--- src/rtl/date_ctrl_pkg.sv ---
// Shared types and constants for the DD.MM.YYYY date controller.
// Optional build macro LEAP_YEAR_EN (see date_dim_lut) enables 29 Feb in leap years.
package date_ctrl_pkg;

    // Encodings seen on EDIT_FIELD
    localparam logic [1:0] FIELD_RUN   = 2'd0;
    localparam logic [1:0] FIELD_DAY   = 2'd1;
    localparam logic [1:0] FIELD_MONTH = 2'd2;
    localparam logic [1:0] FIELD_YEAR  = 2'd3;

    // State encoding equals the field encoding so EDIT_FIELD is the state itself
    typedef enum logic [1:0] {
        ST_RUN   = FIELD_RUN,
        ST_DAY   = FIELD_DAY,
        ST_MONTH = FIELD_MONTH,
        ST_YEAR  = FIELD_YEAR
    } state_t;

    // Reset date (year comes from the YEAR_MIN parameter)
    localparam logic [7:0] RST_DAY   = 8'h01;
    localparam logic [7:0] RST_MONTH = 8'h01;

    localparam logic [7:0] MONTH_JAN = 8'h01;
    localparam logic [7:0] MONTH_FEB = 8'h02;
    localparam logic [7:0] MONTH_DEC = 8'h12;

    // Days-in-month values, BCD
    localparam logic [7:0] DIM_28 = 8'h28;
    localparam logic [7:0] DIM_29 = 8'h29;
    localparam logic [7:0] DIM_30 = 8'h30;
    localparam logic [7:0] DIM_31 = 8'h31;

    // Two-digit BCD increment (caller handles range wrap)
    function automatic logic [7:0] bcd_inc8(input logic [7:0] v);
        logic [7:0] r;
        if (v[3:0] == 4'd9) r = {v[7:4] + 4'd1, 4'd0};
        else                r = {v[7:4], v[3:0] + 4'd1};
        return r;
    endfunction

    // Four-digit BCD increment with digit-by-digit carry
    function automatic logic [15:0] bcd_inc16(input logic [15:0] v);
        logic [15:0] r;
        logic        carry;
        r     = v;
        carry = 1'b1;
        for (int i = 0; i < 4; i++) begin
            if (carry) begin
                if (r[4*i +: 4] == 4'd9) begin
                    r[4*i +: 4] = 4'd0;
                end else begin
                    r[4*i +: 4] = r[4*i +: 4] + 4'd1;
                    carry       = 1'b0;
                end
            end
        end
        return r;
    endfunction

endpackage

--- src/rtl/date_dim_lut.sv ---
// Days-in-month lookup on BCD month/year, shared by the tick-advance and
// edit-clamp paths. With LEAP_YEAR_EN defined, February gets 29 days in
// leap years decided purely on BCD digits; otherwise February is 28 days.
module date_dim_lut
    import date_ctrl_pkg::*;
(
    input  logic [7:0]  month_i,
`ifdef LEAP_YEAR_EN
    input  logic [15:0] year_i,
`endif
    output logic [7:0]  dim_o
);

    logic leap;

`ifdef LEAP_YEAR_EN
    // A two-digit BCD number is a multiple of 4 when an even tens digit pairs
    // with ones 0/4/8, or an odd tens digit pairs with ones 2/6.
    function automatic logic bcd_div4(input logic [3:0] tens, input logic [3:0] ones);
        if (tens[0]) return (ones == 4'd2) || (ones == 4'd6);
        else         return (ones == 4'd0) || (ones == 4'd4) || (ones == 4'd8);
    endfunction

    // Century years (xx00) fall back to the century digits, so 2000 is leap
    assign leap = (year_i[7:0] != 8'h00) ? bcd_div4(year_i[7:4], year_i[3:0])
                                         : bcd_div4(year_i[15:12], year_i[11:8]);
`else
    assign leap = 1'b0;
`endif

    // Month length table
    always_comb begin
        dim_o = DIM_31;
        case (month_i)
            8'h04, 8'h06, 8'h09, 8'h11: dim_o = DIM_30;
            MONTH_FEB:                  dim_o = leap ? DIM_29 : DIM_28;
            default:                    dim_o = DIM_31;
        endcase
    end

endmodule

--- src/rtl/date_set_ctrl.sv ---
// Date holder and edit controller for an eight-digit DD.MM.YYYY BCD display.
// Advances on DAY_TICK in RUN; KEY_MODE cycles RUN/day/month/year edit and
// KEY_INC bumps the selected field. Optional macro LEAP_YEAR_EN.
module date_set_ctrl
    import date_ctrl_pkg::*;
#(
    parameter logic [15:0] YEAR_MIN  = 16'h1999,
    parameter logic [15:0] YEAR_MAX  = 16'h2030,
    parameter int          BLINK_DIV = 25_000_000
) (
    input  logic       CLOCK_50,
    input  logic       RESET,
    input  logic       KEY_MODE,
    input  logic       KEY_INC,
    input  logic       DAY_TICK,
    output logic [3:0] G10,
    output logic [3:0] G1,
    output logic [3:0] A10,
    output logic [3:0] A1,
    output logic [3:0] Y1000,
    output logic [3:0] Y100,
    output logic [3:0] Y10,
    output logic [3:0] Y1,
    output logic [1:0] EDIT_FIELD,
    output logic       BLINK_ON
);

    localparam int CNT_W = (BLINK_DIV > 1) ? $clog2(BLINK_DIV) : 1;

    state_t             state_q, state_d;
    logic [7:0]         day_q, day_d;
    logic [7:0]         mon_q, mon_d;
    logic [15:0]        year_q, year_d;
    logic               blink_q, blink_d;
    logic [CNT_W-1:0]   cnt_q, cnt_d;
    logic [2:0]         mode_sh_q, inc_sh_q;

    logic               mode_ev, inc_ev;
    logic [7:0]         day_inc, mon_nx, lut_month, dim;
    logic [15:0]        year_nx;

    // Bits [1:0] synchronise the key, bit 2 is the previous synchronised level
    assign mode_ev = mode_sh_q[1] & ~mode_sh_q[2];
    assign inc_ev  = inc_sh_q[1]  & ~inc_sh_q[2];

    assign day_inc = bcd_inc8(day_q);
    assign mon_nx  = (mon_q == MONTH_DEC) ? MONTH_JAN : bcd_inc8(mon_q);
    assign year_nx = (year_q == YEAR_MAX) ? YEAR_MIN : bcd_inc16(year_q);

    // The lookup sees the post-increment month/year while editing those
    // fields, so the clamp lands in the same cycle as the increment.
    assign lut_month = (state_q == ST_MONTH) ? mon_nx : mon_q;
`ifdef LEAP_YEAR_EN
    logic [15:0] lut_year;
    assign lut_year = (state_q == ST_YEAR) ? year_nx : year_q;
`endif

    date_dim_lut u_dim (
        .month_i (lut_month),
`ifdef LEAP_YEAR_EN
        .year_i  (lut_year),
`endif
        .dim_o   (dim)
    );

    // Key synchronisers and edge-detect history
    always_ff @(posedge CLOCK_50) begin
        if (RESET) begin
            mode_sh_q <= '0;
            inc_sh_q  <= '0;
        end else begin
            mode_sh_q <= {mode_sh_q[1:0], KEY_MODE};
            inc_sh_q  <= {inc_sh_q[1:0], KEY_INC};
        end
    end

    // State, date and blink registers
    always_ff @(posedge CLOCK_50) begin
        if (RESET) begin
            state_q <= ST_RUN;
            day_q   <= RST_DAY;
            mon_q   <= RST_MONTH;
            year_q  <= YEAR_MIN;
            blink_q <= 1'b0;
            cnt_q   <= '0;
        end else begin
            state_q <= state_d;
            day_q   <= day_d;
            mon_q   <= mon_d;
            year_q  <= year_d;
            blink_q <= blink_d;
            cnt_q   <= cnt_d;
        end
    end

    // Next-state: date update per mode, field sequencing, blink timing
    always_comb begin
        state_d = state_q;
        day_d   = day_q;
        mon_d   = mon_q;
        year_d  = year_q;
        blink_d = blink_q;
        cnt_d   = cnt_q;

        case (state_q)
            ST_RUN: begin
                if (DAY_TICK) begin
                    if (day_q < dim) begin
                        day_d = day_inc;
                    end else begin
                        day_d = RST_DAY;
                        mon_d = mon_nx;
                        if (mon_q == MONTH_DEC) year_d = year_nx;
                    end
                end
            end
            ST_DAY: begin
                if (inc_ev && !mode_ev) day_d = (day_q >= dim) ? RST_DAY : day_inc;
            end
            ST_MONTH: begin
                if (inc_ev && !mode_ev) begin
                    mon_d = mon_nx;
                    if (day_q > dim) day_d = dim;
                end
            end
            ST_YEAR: begin
                if (inc_ev && !mode_ev) begin
                    year_d = year_nx;
                    if (day_q > dim) day_d = dim;
                end
            end
            default: ;
        endcase

        if (mode_ev) begin
            case (state_q)
                ST_RUN:   state_d = ST_DAY;
                ST_DAY:   state_d = ST_MONTH;
                ST_MONTH: state_d = ST_YEAR;
                default:  state_d = ST_RUN;
            endcase
            cnt_d   = '0;
            blink_d = (state_q != ST_YEAR);
        end else if (state_q == ST_RUN) begin
            cnt_d   = '0;
            blink_d = 1'b0;
        end else if (cnt_q == CNT_W'(BLINK_DIV - 1)) begin
            cnt_d   = '0;
            blink_d = ~blink_q;
        end else begin
            cnt_d = cnt_q + CNT_W'(1);
        end
    end

    assign {G10, G1}             = day_q;
    assign {A10, A1}             = mon_q;
    assign {Y1000, Y100, Y10, Y1} = year_q;
    assign EDIT_FIELD            = state_q;
    assign BLINK_ON              = blink_q;

endmodule

--- config.mk ---
export PLATFORM = ihp-sg13g2
export DESIGN_NAME = date_set_ctrl
export DESIGN_NICKNAME = d
export VERILOG_FILES = /design/src/rtl/date_ctrl_pkg.sv /design/src/rtl/date_dim_lut.sv /design/src/rtl/date_set_ctrl.sv
export SDC_FILE = /design/constraint.sdc
export NUM_CORES = 1
export LEC_CHECK = 0
export BUFFER_PORTS_ARGS = -buffer_cell sg13g2_buf_2
export CORE_MARGIN = 24
export CORE_UTILIZATION = 30
export DETAILED_ROUTE_END_ITERATION = 10
export GPL_TIMING_DRIVEN = 0
export PLACE_DENSITY = 0.52
export SLEW_MARGIN = 0
export SYNTH_ARGS = -nofsm -noshare
export SYNTH_HDL_FRONTEND = slang
export SYNTH_SLANG_ARGS = --single-unit
--- constraint.sdc ---
create_clock -name CLOCK_50 -period 3.05 [get_ports CLOCK_50]
set_clock_uncertainty 0.1 [all_clocks]
set_input_delay 0.4575 -clock CLOCK_50 [delete_from_list [all_inputs] [get_ports CLOCK_50]]
set_output_delay 0.4575 -clock CLOCK_50 [all_outputs]
set_load 0.1 [all_outputs]
==> flow_summary.json, run 1 <==
{
  "status": "complete, but fails checks",
  "violations": "max-fanout violations",
  "cp_max_fo": 8,
  "wirelength_um": 12600,
  "layout-drive-gt1-share_pct": 11.8,
  "syn_inst": 450,
  "synth_comb_area_leader": "simple AND/OR/NAND/NOR gates",
  "postCtsSetupBuffers": 0,
  "avgViaCountPerCell": 5.53,
  "required_ns": 3.12,
  "core_um2": 22200,
  "vias": 3226,
  "power_mw": 2.31,
  "p_leak_nw": 894,
  "hold_class": "reg2reg",
  "cp.buffers_inverters": 6,
  "cts_buffers": 17,
  "std_cell_rows": 39,
  "reg2reg_setup_slack_ns": 0.50,
  "cts_max_path_buffers": 2,
  "cts-htree-levels": 4,
  "ys_seq_elements": 64,
  "yosysSeqAreaShare_pct": 45.8,
  "setup_tns_ns": 0,
  "cts_resized": 0,
  "r2r_start": "mon_q[2]",
  "crit_chain": "buf_4 > buf_1 > nor2b_2 > and4_2 > nand4_1 > a221oi_1 > buf_2 > o21ai_1 > o21ai_1 > buf_2 > buf_4 > buf_1 > nand4_1 > xor2_1 > nor2_1",
  "multi_input_area_um2": 3220,
  "finalMaxSlewViolations": 0,
  "n_antenna_cell": 0,
  "worstPathArrival_ns": 2.61,
  "min_to": "inc_sh_q[1]",
  "yosys.area_share.simple_pct": 27.7,
  "synth.avg_cell_area_um2": 15.2,
  "synth_area_leaders": "dfrbpq_1 46%, nor2_1 5.7%, xnor2_1 4.2%",
  "dpl_cell_area_um2": 7750,
  "tritoncts": "done",
  "antenna_found_initial": 0,
  "synthToLayoutAreaGrowth_pct": 24.2,
  "start_kind": "flop",
  "end_kind": "flop",
  "synth_area_leader_cell": "dfrbpq_1",
  "drv_fanout": 1,
  "ios": 40,
  "well_tap_count": 0,
  "fin_area_um2": 8500,
  "final_cells": 583,
  "cpPeakStageDelay_ns": 0.24,
  "ff2ff_path_depth": 15,
  "grt_pass1_vias": 3330,
  "ant_nets": 0,
  "track_usage_pct": 4.56,
  "path_class": "reg2reg",
  "period_share_pct": 83.6,
  "die_y_um": 199,
  "cts_root_buf": "buf_8",
  "drt_iter0_markers": 75,
  "nets": 590,
  "ir_drop_uv": 4350,
  "hold-worst-slack_ns": 0.157,
  "synth_cell_type_count": 34,
  "wl_per_cell_um": 21.7,
  "drc": 0,
  "dieArea_um2": 39600,
  "clk_pin_slew_ns": 0.03,
  "relSlewSlack_pct": 89.1,
  "rsz0062_at_grt": "false",
  "drt_pre_antenna_iters": 4,
  "cap_violations": 0,
  "synth.top_cell.area_share_pct": 45.8,
  "placed_cells": 566,
  "min_path_cells": 1,
  "grt_max_degree": 17,
  "place.gp.congestion": 0.492,
  "synth_warnings": 1,
  "worst_pin_slew_ns": 0.272,
  "hold_start": "inc_sh_q[0]",
  "report.final.setup_viol": 0,
  "final_util_pct": 38.3,
  "final.fill_count": 1428,
  "synth_area_um2": 6850,
  "grt_pass1_wl_um": 20600,
  "dpl.hpwl_um": 9810,
  "dpl_worst_slack_ns": 0.495,
  "gr-total-overflow": 0,
  "finalCriticalPeriod_ns": 2.55,
  "hold_viol_final": 0,
  "synth_xor_area_share_pct": 7.63,
  "clock_sinks": 64,
  "max_freq_ghz": 0.392,
  "cp_top_family": "simple AND/OR/NAND/NOR gates",
  "muxShareOfSynthArea_pct": 2.12,
  "final_cell_mix": "64 x dfrbpq_1, 64 x tiehi, 54 x nor2_1",
  "start_util_pct": 30.8,
  "cellPowerDensity_nw_per_um2": 272,
  "r2r_end": "year_q[14]",
  "clk_latency_ns": 0.29,
  "portBuffers": 36,
  "hold_buffers": 0,
  "die_w_um": 199,
  "seq_area_um2": 3140,
  "synth_compound_area_share_pct": 9.51,
  "crit_slowest_cell": "and4_2",
  "worst_slack_ns": 0.501
}
cells in the mapped netlist (all sizes together):
master,count
nor2b,18
and2,13
a21oi,18
xnor2,20
tielo,1
tiehi,1
nor4,9
mux2,8
or2,3
nor2,55
dfrbpq,64
nand2,31
a21o,4
a221oi,7
nand3,22
nand4,14
a22oi,7
and3,9
or3,6
buf,39
inv,28
xor2,16
nand2b,8
o21ai,28
or4,3
and4,6
nor3,12
worst max-delay path by stage:
stage                   from         end  slack (ns)  depth (start not counted)
6_report            mon_q[2]  year_q[14]        0.50                         15
5_1_grt        EDIT_FIELD[1]  year_q[14]        0.22                         14
4_1_cts             mon_q[2]  year_q[14]        0.48                         15
3_5_place_dp        mon_q[2]  year_q[14]        0.50                         15
3_3_place_gp        mon_q[0]   year_q[6]        0.78                         11
2_1_floorplan       mon_q[3]   year_q[6]        0.70                         12
cells by family (layout without fill, tap and decap cells):
kind of cell	count (synthesis)	in the layout
and+or+nand+nor	209	209
other	2	66
xor gates and xnor gates	36	36
AOI/OAI and AO/OA	64	64
buffers and inverters	67	136
DFF	64	64
muxes	8	8
power by group:
part / switching, mW / internal (mW)
clock: 0.299 / 0.783
combinational: 0.0697 / 0.0242
sequential: 0.00272 / 1.13
total: 0.371 / 1.94
sequential cells by signal, indices dropped and copies added, names as in the netlist:
signal / flops
BLINK_ON: 1
EDIT_FIELD: 2
cnt_q: 25
day_q: 6
inc_sh_q: 3
mode_sh_q: 3
mon_q: 8
year_q: 16
area by class of cell:
| class | count | area share [%] |
|---|---|---|
| timing repair buffer | 52 | 5.21 |
| sequential | 64 | 36.9 |
| inverter | 28 | 1.79 |
| tie | 66 | 5.63 |
| buffer | 39 | 3.86 |
| clock buffer | 17 | 8.81 |
| multi-input combinational | 317 | 37.8 |
per-layer routing:
layer / wire (um) / vias up / GRT usage, %
Metal1: - / 1769 / -
Metal2: 6670 / 1424 / 10.8
Metal3: 5770 / 33 / 7.73
Metal4: 182 / 0 / 0
Metal5: 0 / - / 0
Note: power is estimated with default switching activity, not from simulation.
==> run 2: changes to the inputs <==
Settings changed: PLACE_DENSITY 0.52 to 0.54.
Clock period 3.05 ns to 2.3 ns, I/O delays scaled along.
==> run 2 against run 1 <==
The flow still finishes with violations (max-fanout violations). Clock-buffer cell count is 15 higher. Maximum frequency is 18% higher. Routed wire length is 7.4% higher. Clock power is 43% higher. Total power is 37% higher. Sequential share of layout area is 1.6 points lower. First-iteration DRC count is 130% higher. Register-to-register slack worse by 0.36 ns. Critical path type unchanged. Critical endpoint is now year_q[10].
==> flow_summary.json, run 2 (synthesis gave the netlist of run 1 again) <==
{
  "status": "complete, but fails checks",
  "violations": "max-fanout violations",
  "vias": 3433,
  "n_antenna_cell": 0,
  "hold_class": "in2reg",
  "crit_chain": "buf_4 > buf_8 > nor2b_2 > and4_2 > nand4_1 > a221oi_1 > buf_2 > o21ai_1 > o21ai_1 > buf_2 > buf_1 > nand3_1 > buf_2 > or3_1 > a21oi_1",
  "drt_iter0_markers": 176,
  "dpl.hpwl_um": 9920,
  "ir_drop_uv": 12700,
  "core_um2": 22200,
  "cp_common_cell": "buf_2",
  "finalMaxSlewViolations": 0,
  "synthToLayoutAreaGrowth_pct": 30.3,
  "worst_slack_ns": 0.139,
  "track_usage_pct": 4.69,
  "max_freq_ghz": 0.463,
  "crit_slowest_cell": "and4_2",
  "report.final.setup_viol": 0,
  "fin_area_um2": 8920,
  "worst_pin_slew_ns": 0.269,
  "cts-htree-levels": 4,
  "std_cell_rows": 39,
  "clk_latency_ns": 0.30,
  "worstPathArrival_ns": 2.22,
  "period_share_pct": 94.0,
  "clk_pin_slew_ns": 0.03,
  "avgViaCountPerCell": 5.50,
  "critPathLaunch": "mon_q[2]",
  "gr-total-overflow": 0,
  "hold_viol_final": 0,
  "cts_max_path_buffers": 2,
  "hold-worst-slack_ns": 0.105,
  "dpl_worst_slack_ns": -0.235,
  "die_w_um": 199,
  "dpl_cell_area_um2": 7760,
  "final_cell_mix": "78 x buf_1, 64 x tiehi, 59 x dfrbpq_1",
  "drv_fanout": 1,
  "cap_violations": 0,
  "finalCriticalPeriod_ns": 2.16,
  "hold_start": "KEY_INC",
  "top_register": "cnt_q",
  "path_class": "reg2reg",
  "cellPowerDensity_nw_per_um2": 356,
  "layout-drive-gt1-share_pct": 13.8,
  "drc": 0,
  "start_util_pct": 30.8,
  "dieArea_um2": 39600,
  "nets": 616,
  "start_kind": "flop",
  "clock_sinks": 64,
  "layout_commonest_cell": "buf_1",
  "relSlewSlack_pct": 89.3,
  "portBuffers": 36,
  "grt_max_degree": 17,
  "antenna_found_initial": 0,
  "wl_per_cell_um": 21.7,
  "grt_pass1_vias": 3394,
  "cts_buffers": 17,
  "ant_nets": 0,
  "tritoncts": "done",
  "well_tap_count": 0,
  "wirelength_um": 13600,
  "cpPeakStageDelay_ns": 0.22,
  "place.gp.congestion": 0.497,
  "p_leak_nw": 878,
  "end_kind": "flop",
  "drt_pre_antenna_iters": 4,
  "largest_reg_flops": 25,
  "grt_pass1_wl_um": 21200,
  "r2r_start": "mon_q[2]",
  "cp_max_fo": 8,
  "ios": 40,
  "cts_root_buf": "buf_8",
  "largestRegisters": "cnt_q x25, year_q x16, mon_q x8",
  "hold_buffers": 0,
  "required_ns": 2.36,
  "die_y_um": 199
}
run 2: final cells by class:
type	instances	area (um^2)
inverters	28	152
plain buffers	37	328
fillers	1403	13300
repair buffers	80	717
clock buffers	32	858
tie cells	66	479
multi-input cells	317	3240
flip-flops and latches	64	3140
run 2: timing repair:
action | CTS | global route
setup buffers | 11 | 18
pin swaps | 3 | 8
setup endpoints to repair | 20 | 26
gates resized for setup | 10 | 17
run 2: metal layers:
layer / up-vias / routed length [um] / global-route usage [%]
Metal4: 0 / 315 / 0.0563
Metal3: 68 / 5900 / 7.47
Metal5: - / 0 / 0
Metal2: 1522 / 7350 / 11.7
Metal1: 1843 / - / -
run 2: critical path: cells and delay by family, from the launching register on:
kind                   cells  cell delay, ns
and+or+nand+nor            5            0.67
buffers and inverters      6            0.62
AOI/OAI and AO/OA          4            0.46
DFF                        1            0.18
run 2: worst paths after layout:
kind / to / slack (ns) / cells past startpoint
min: inc_sh_q[0] / 0.11 / 2
max: year_q[10] / 0.14 / 15
max reg2reg: year_q[10] / 0.14 / 15
min reg2reg: mode_sh_q[1] / 0.16 / 1
run 2: power by group:
part           switching, mW  total, mW  internal [mW]
Sequential           0.00468       1.51           1.50
Combinational         0.0937      0.128         0.0346
Clock                  0.429       1.54           1.11
Total                  0.528       3.18           2.65
run 2: through the flow:
| step | power [mW] | cells | util, % | TNS [ns] |
|---|---|---|---|---|
| after floorplan | 1.61 | 514 | - | 0 |
| after global placement | 1.64 | 550 | 34.4 | 0 |
| after detailed placement | 1.64 | 566 | 34.9 | -1.53 |
| after CTS | 3.20 | 609 | 39.3 | 0 |
| after global routing | 3.27 | 624 | 40.1 | -0.0526 |
| final | 3.18 | 624 | 40.1 | 0 |
==> run 3: changes to the inputs <==
Settings changed: CAP_MARGIN set to 10, RECOVER_POWER set to 50.
==> run 3 against run 2 <==
The run still ends with max-fanout violations unresolved. Critical path depth is the same. Maximum frequency is essentially flat. First-iteration DRC count shrank 11%. Utilization shrank 0.27 points. Non-clock buffer count is the same. Worst hold slack is essentially flat. Global-route usage is the same. Routed wire length shrank 0.21%. Final cell count is the same. Clock-buffer cell count is the same. Clock power is essentially flat. Sequential share of layout area grew 0.24 points. Largest power group unchanged.
==> flow_summary.json, run 3 (synthesis gave the netlist of run 1 again) <==
{
  "grt_max_degree": 17,
  "die_w_um": 199,
  "cts_buffers": 17,
  "synthToLayoutAreaGrowth_pct": 29.4,
  "start_util_pct": 30.8,
  "finalMaxSlewViolations": 0,
  "portBuffers": 36,
  "ir_drop_uv": 12700,
  "tritoncts": "done",
  "ant_nets": 0,
  "hold_viol_final": 0,
  "clock_sinks": 64,
  "wl_per_cell_um": 21.7,
  "std_cell_rows": 39,
  "r2r_end": "year_q[10]",
  "drt_pre_antenna_iters": 4,
  "final.fill_count": 1415,
  "drv_fanout": 1,
  "gr-total-overflow": 0,
  "finalCriticalPeriod_ns": 2.16,
  "top_register": "cnt_q",
  "layout-drive-gt1-share_pct": 8.49,
  "worst_pin_slew_ns": 0.441,
  "reg2reg_setup_slack_ns": 0.14,
  "hold_class": "in2reg",
  "vias": 3432,
  "final_cell_mix": "111 x buf_1, 64 x tiehi, 59 x dfrbpq_1",
  "final_util_pct": 39.9,
  "cts_root_buf": "buf_8",
  "worstPathArrival_ns": 2.22,
  "track_usage_pct": 4.69,
  "place.gp.congestion": 0.497,
  "dieArea_um2": 39600,
  "cts-htree-levels": 4,
  "antenna_found_initial": 0,
  "n_antenna_cell": 0,
  "drt_iter0_markers": 156,
  "clk_pin_slew_ns": 0.03,
  "period_share_pct": 94.0,
  "cts_max_path_buffers": 2,
  "largestRegisters": "cnt_q x25, year_q x16, mon_q x8",
  "cellPowerDensity_nw_per_um2": 358,
  "ios": 40,
  "well_tap_count": 0,
  "critPathLaunch": "mon_q[2]",
  "avgViaCountPerCell": 5.50,
  "dpl.hpwl_um": 9920,
  "largest_reg_flops": 25,
  "required_ns": 2.36,
  "metal2_length_um": 7310,
  "wl_metal4_um": 313,
  "drc": 0,
  "wirelength_um": 13500,
  "grt_pass1_vias": 3394,
  "nets": 616,
  "relSlewSlack_pct": 82.4,
  "max_freq_ghz": 0.462,
  "setup_tns_ns": 0,
  "grt_pass1_wl_um": 21200,
  "dr_wl_metal3_um": 5910,
  "p_leak_nw": 878,
  "start_kind": "flop",
  "cp_max_fo": 8,
  "report.final.setup_viol": 0,
  "end_kind": "flop",
  "core_um2": 22200,
  "ff2ff_path_depth": 15,
  "clk_latency_ns": 0.30,
  "violations": "max-fanout violations",
  "dpl_worst_slack_ns": -0.235,
  "layout_commonest_cell": "buf_1",
  "cap_violations": 0,
  "status": "complete, but fails checks",
  "path_class": "reg2reg",
  "die_y_um": 199,
  "r2r_start": "mon_q[2]",
  "hold_buffers": 0,
  "endpoint": "year_q[10]",
  "worst_slack_ns": 0.137
}
[run 3: cell types whose count changed in the layout (fill, tap and decap cells not counted)]
cell,change
buf_2,-33
buf_1,+33
[run 3: metrics by stage]
stage | total power, mW | instances | area, um^2 | hold slack, ns
after floorplan | 1.61 | 514 | 7320 | 0.146
after global placement | 1.64 | 550 | 7640 | 0.159
after detailed placement | 1.64 | 566 | 7760 | 0.156
after CTS | 3.20 | 609 | 8730 | 0.0966
after global routing | 3.27 | 624 | 8860 | 0.0852
final | 3.17 | 624 | 8860 | 0.105
[run 3: power by group]
group	switching [mW]	internal [mW]	total [mW]
registers	0.00450	1.50	1.51
clock network	0.428	1.11	1.54
logic	0.0937	0.0327	0.127
[run 3: timing repair]
action                     4_1_cts  5_1_grt
setup endpoints to repair       20       26
pin swaps                        3        8
setup buffers                   11       18
gates resized for setup         10       17
cloned                           0        0
[run 3: cell type report]
| cell class | count | area [um^2] | share of cell area [%] |
|---|---|---|---|
| plain buffers | 37 | 328 | 3.71 |
| clock buffers | 32 | 858 | 9.69 |
| inverters | 28 | 152 | 1.72 |
| multi-input cells | 317 | 3240 | 36.6 |
| flip-flops and latches | 64 | 3140 | 35.5 |
| tie cells | 66 | 479 | 5.41 |
| repair buffers | 80 | 657 | 7.41 |
[run 3: worst min-delay path by stage]
stage | endpoint | from | cells past startpoint
after floorplan | inc_sh_q[1] | inc_sh_q[0] | 1
after global placement | mode_sh_q[1] | mode_sh_q[0] | 1
after detailed placement | mode_sh_q[1] | mode_sh_q[0] | 1
after CTS | mode_sh_q[0] | KEY_MODE | 2
after global routing | inc_sh_q[0] | KEY_INC | 2
final | inc_sh_q[0] | KEY_INC | 2
[run 3: metal layers]
metal / GRT usage, % / part of all wire [%] / vias up
Metal5: 0 / 0 / -
Metal4: 0.0563 / 2.3 / 0
Metal3: 7.47 / 44 / 61
Metal2: 11.7 / 54 / 1528
Metal1: - / - / 1843
[run 3: worst max-delay path: stages, from the launching register on]
cell,delay (ns)
dfrbpq_2,0.18
buf_4,0.08
buf_8,0.08
nor2b_2,0.06
and4_2,0.22
nand4_1,0.17
a221oi_1,0.19
buf_2,0.12
o21ai_1,0.06
o21ai_1,0.13
buf_2,0.14
buf_1,0.08
nand3_1,0.09
buf_2,0.12
or3_1,0.14
a21oi_1,0.08
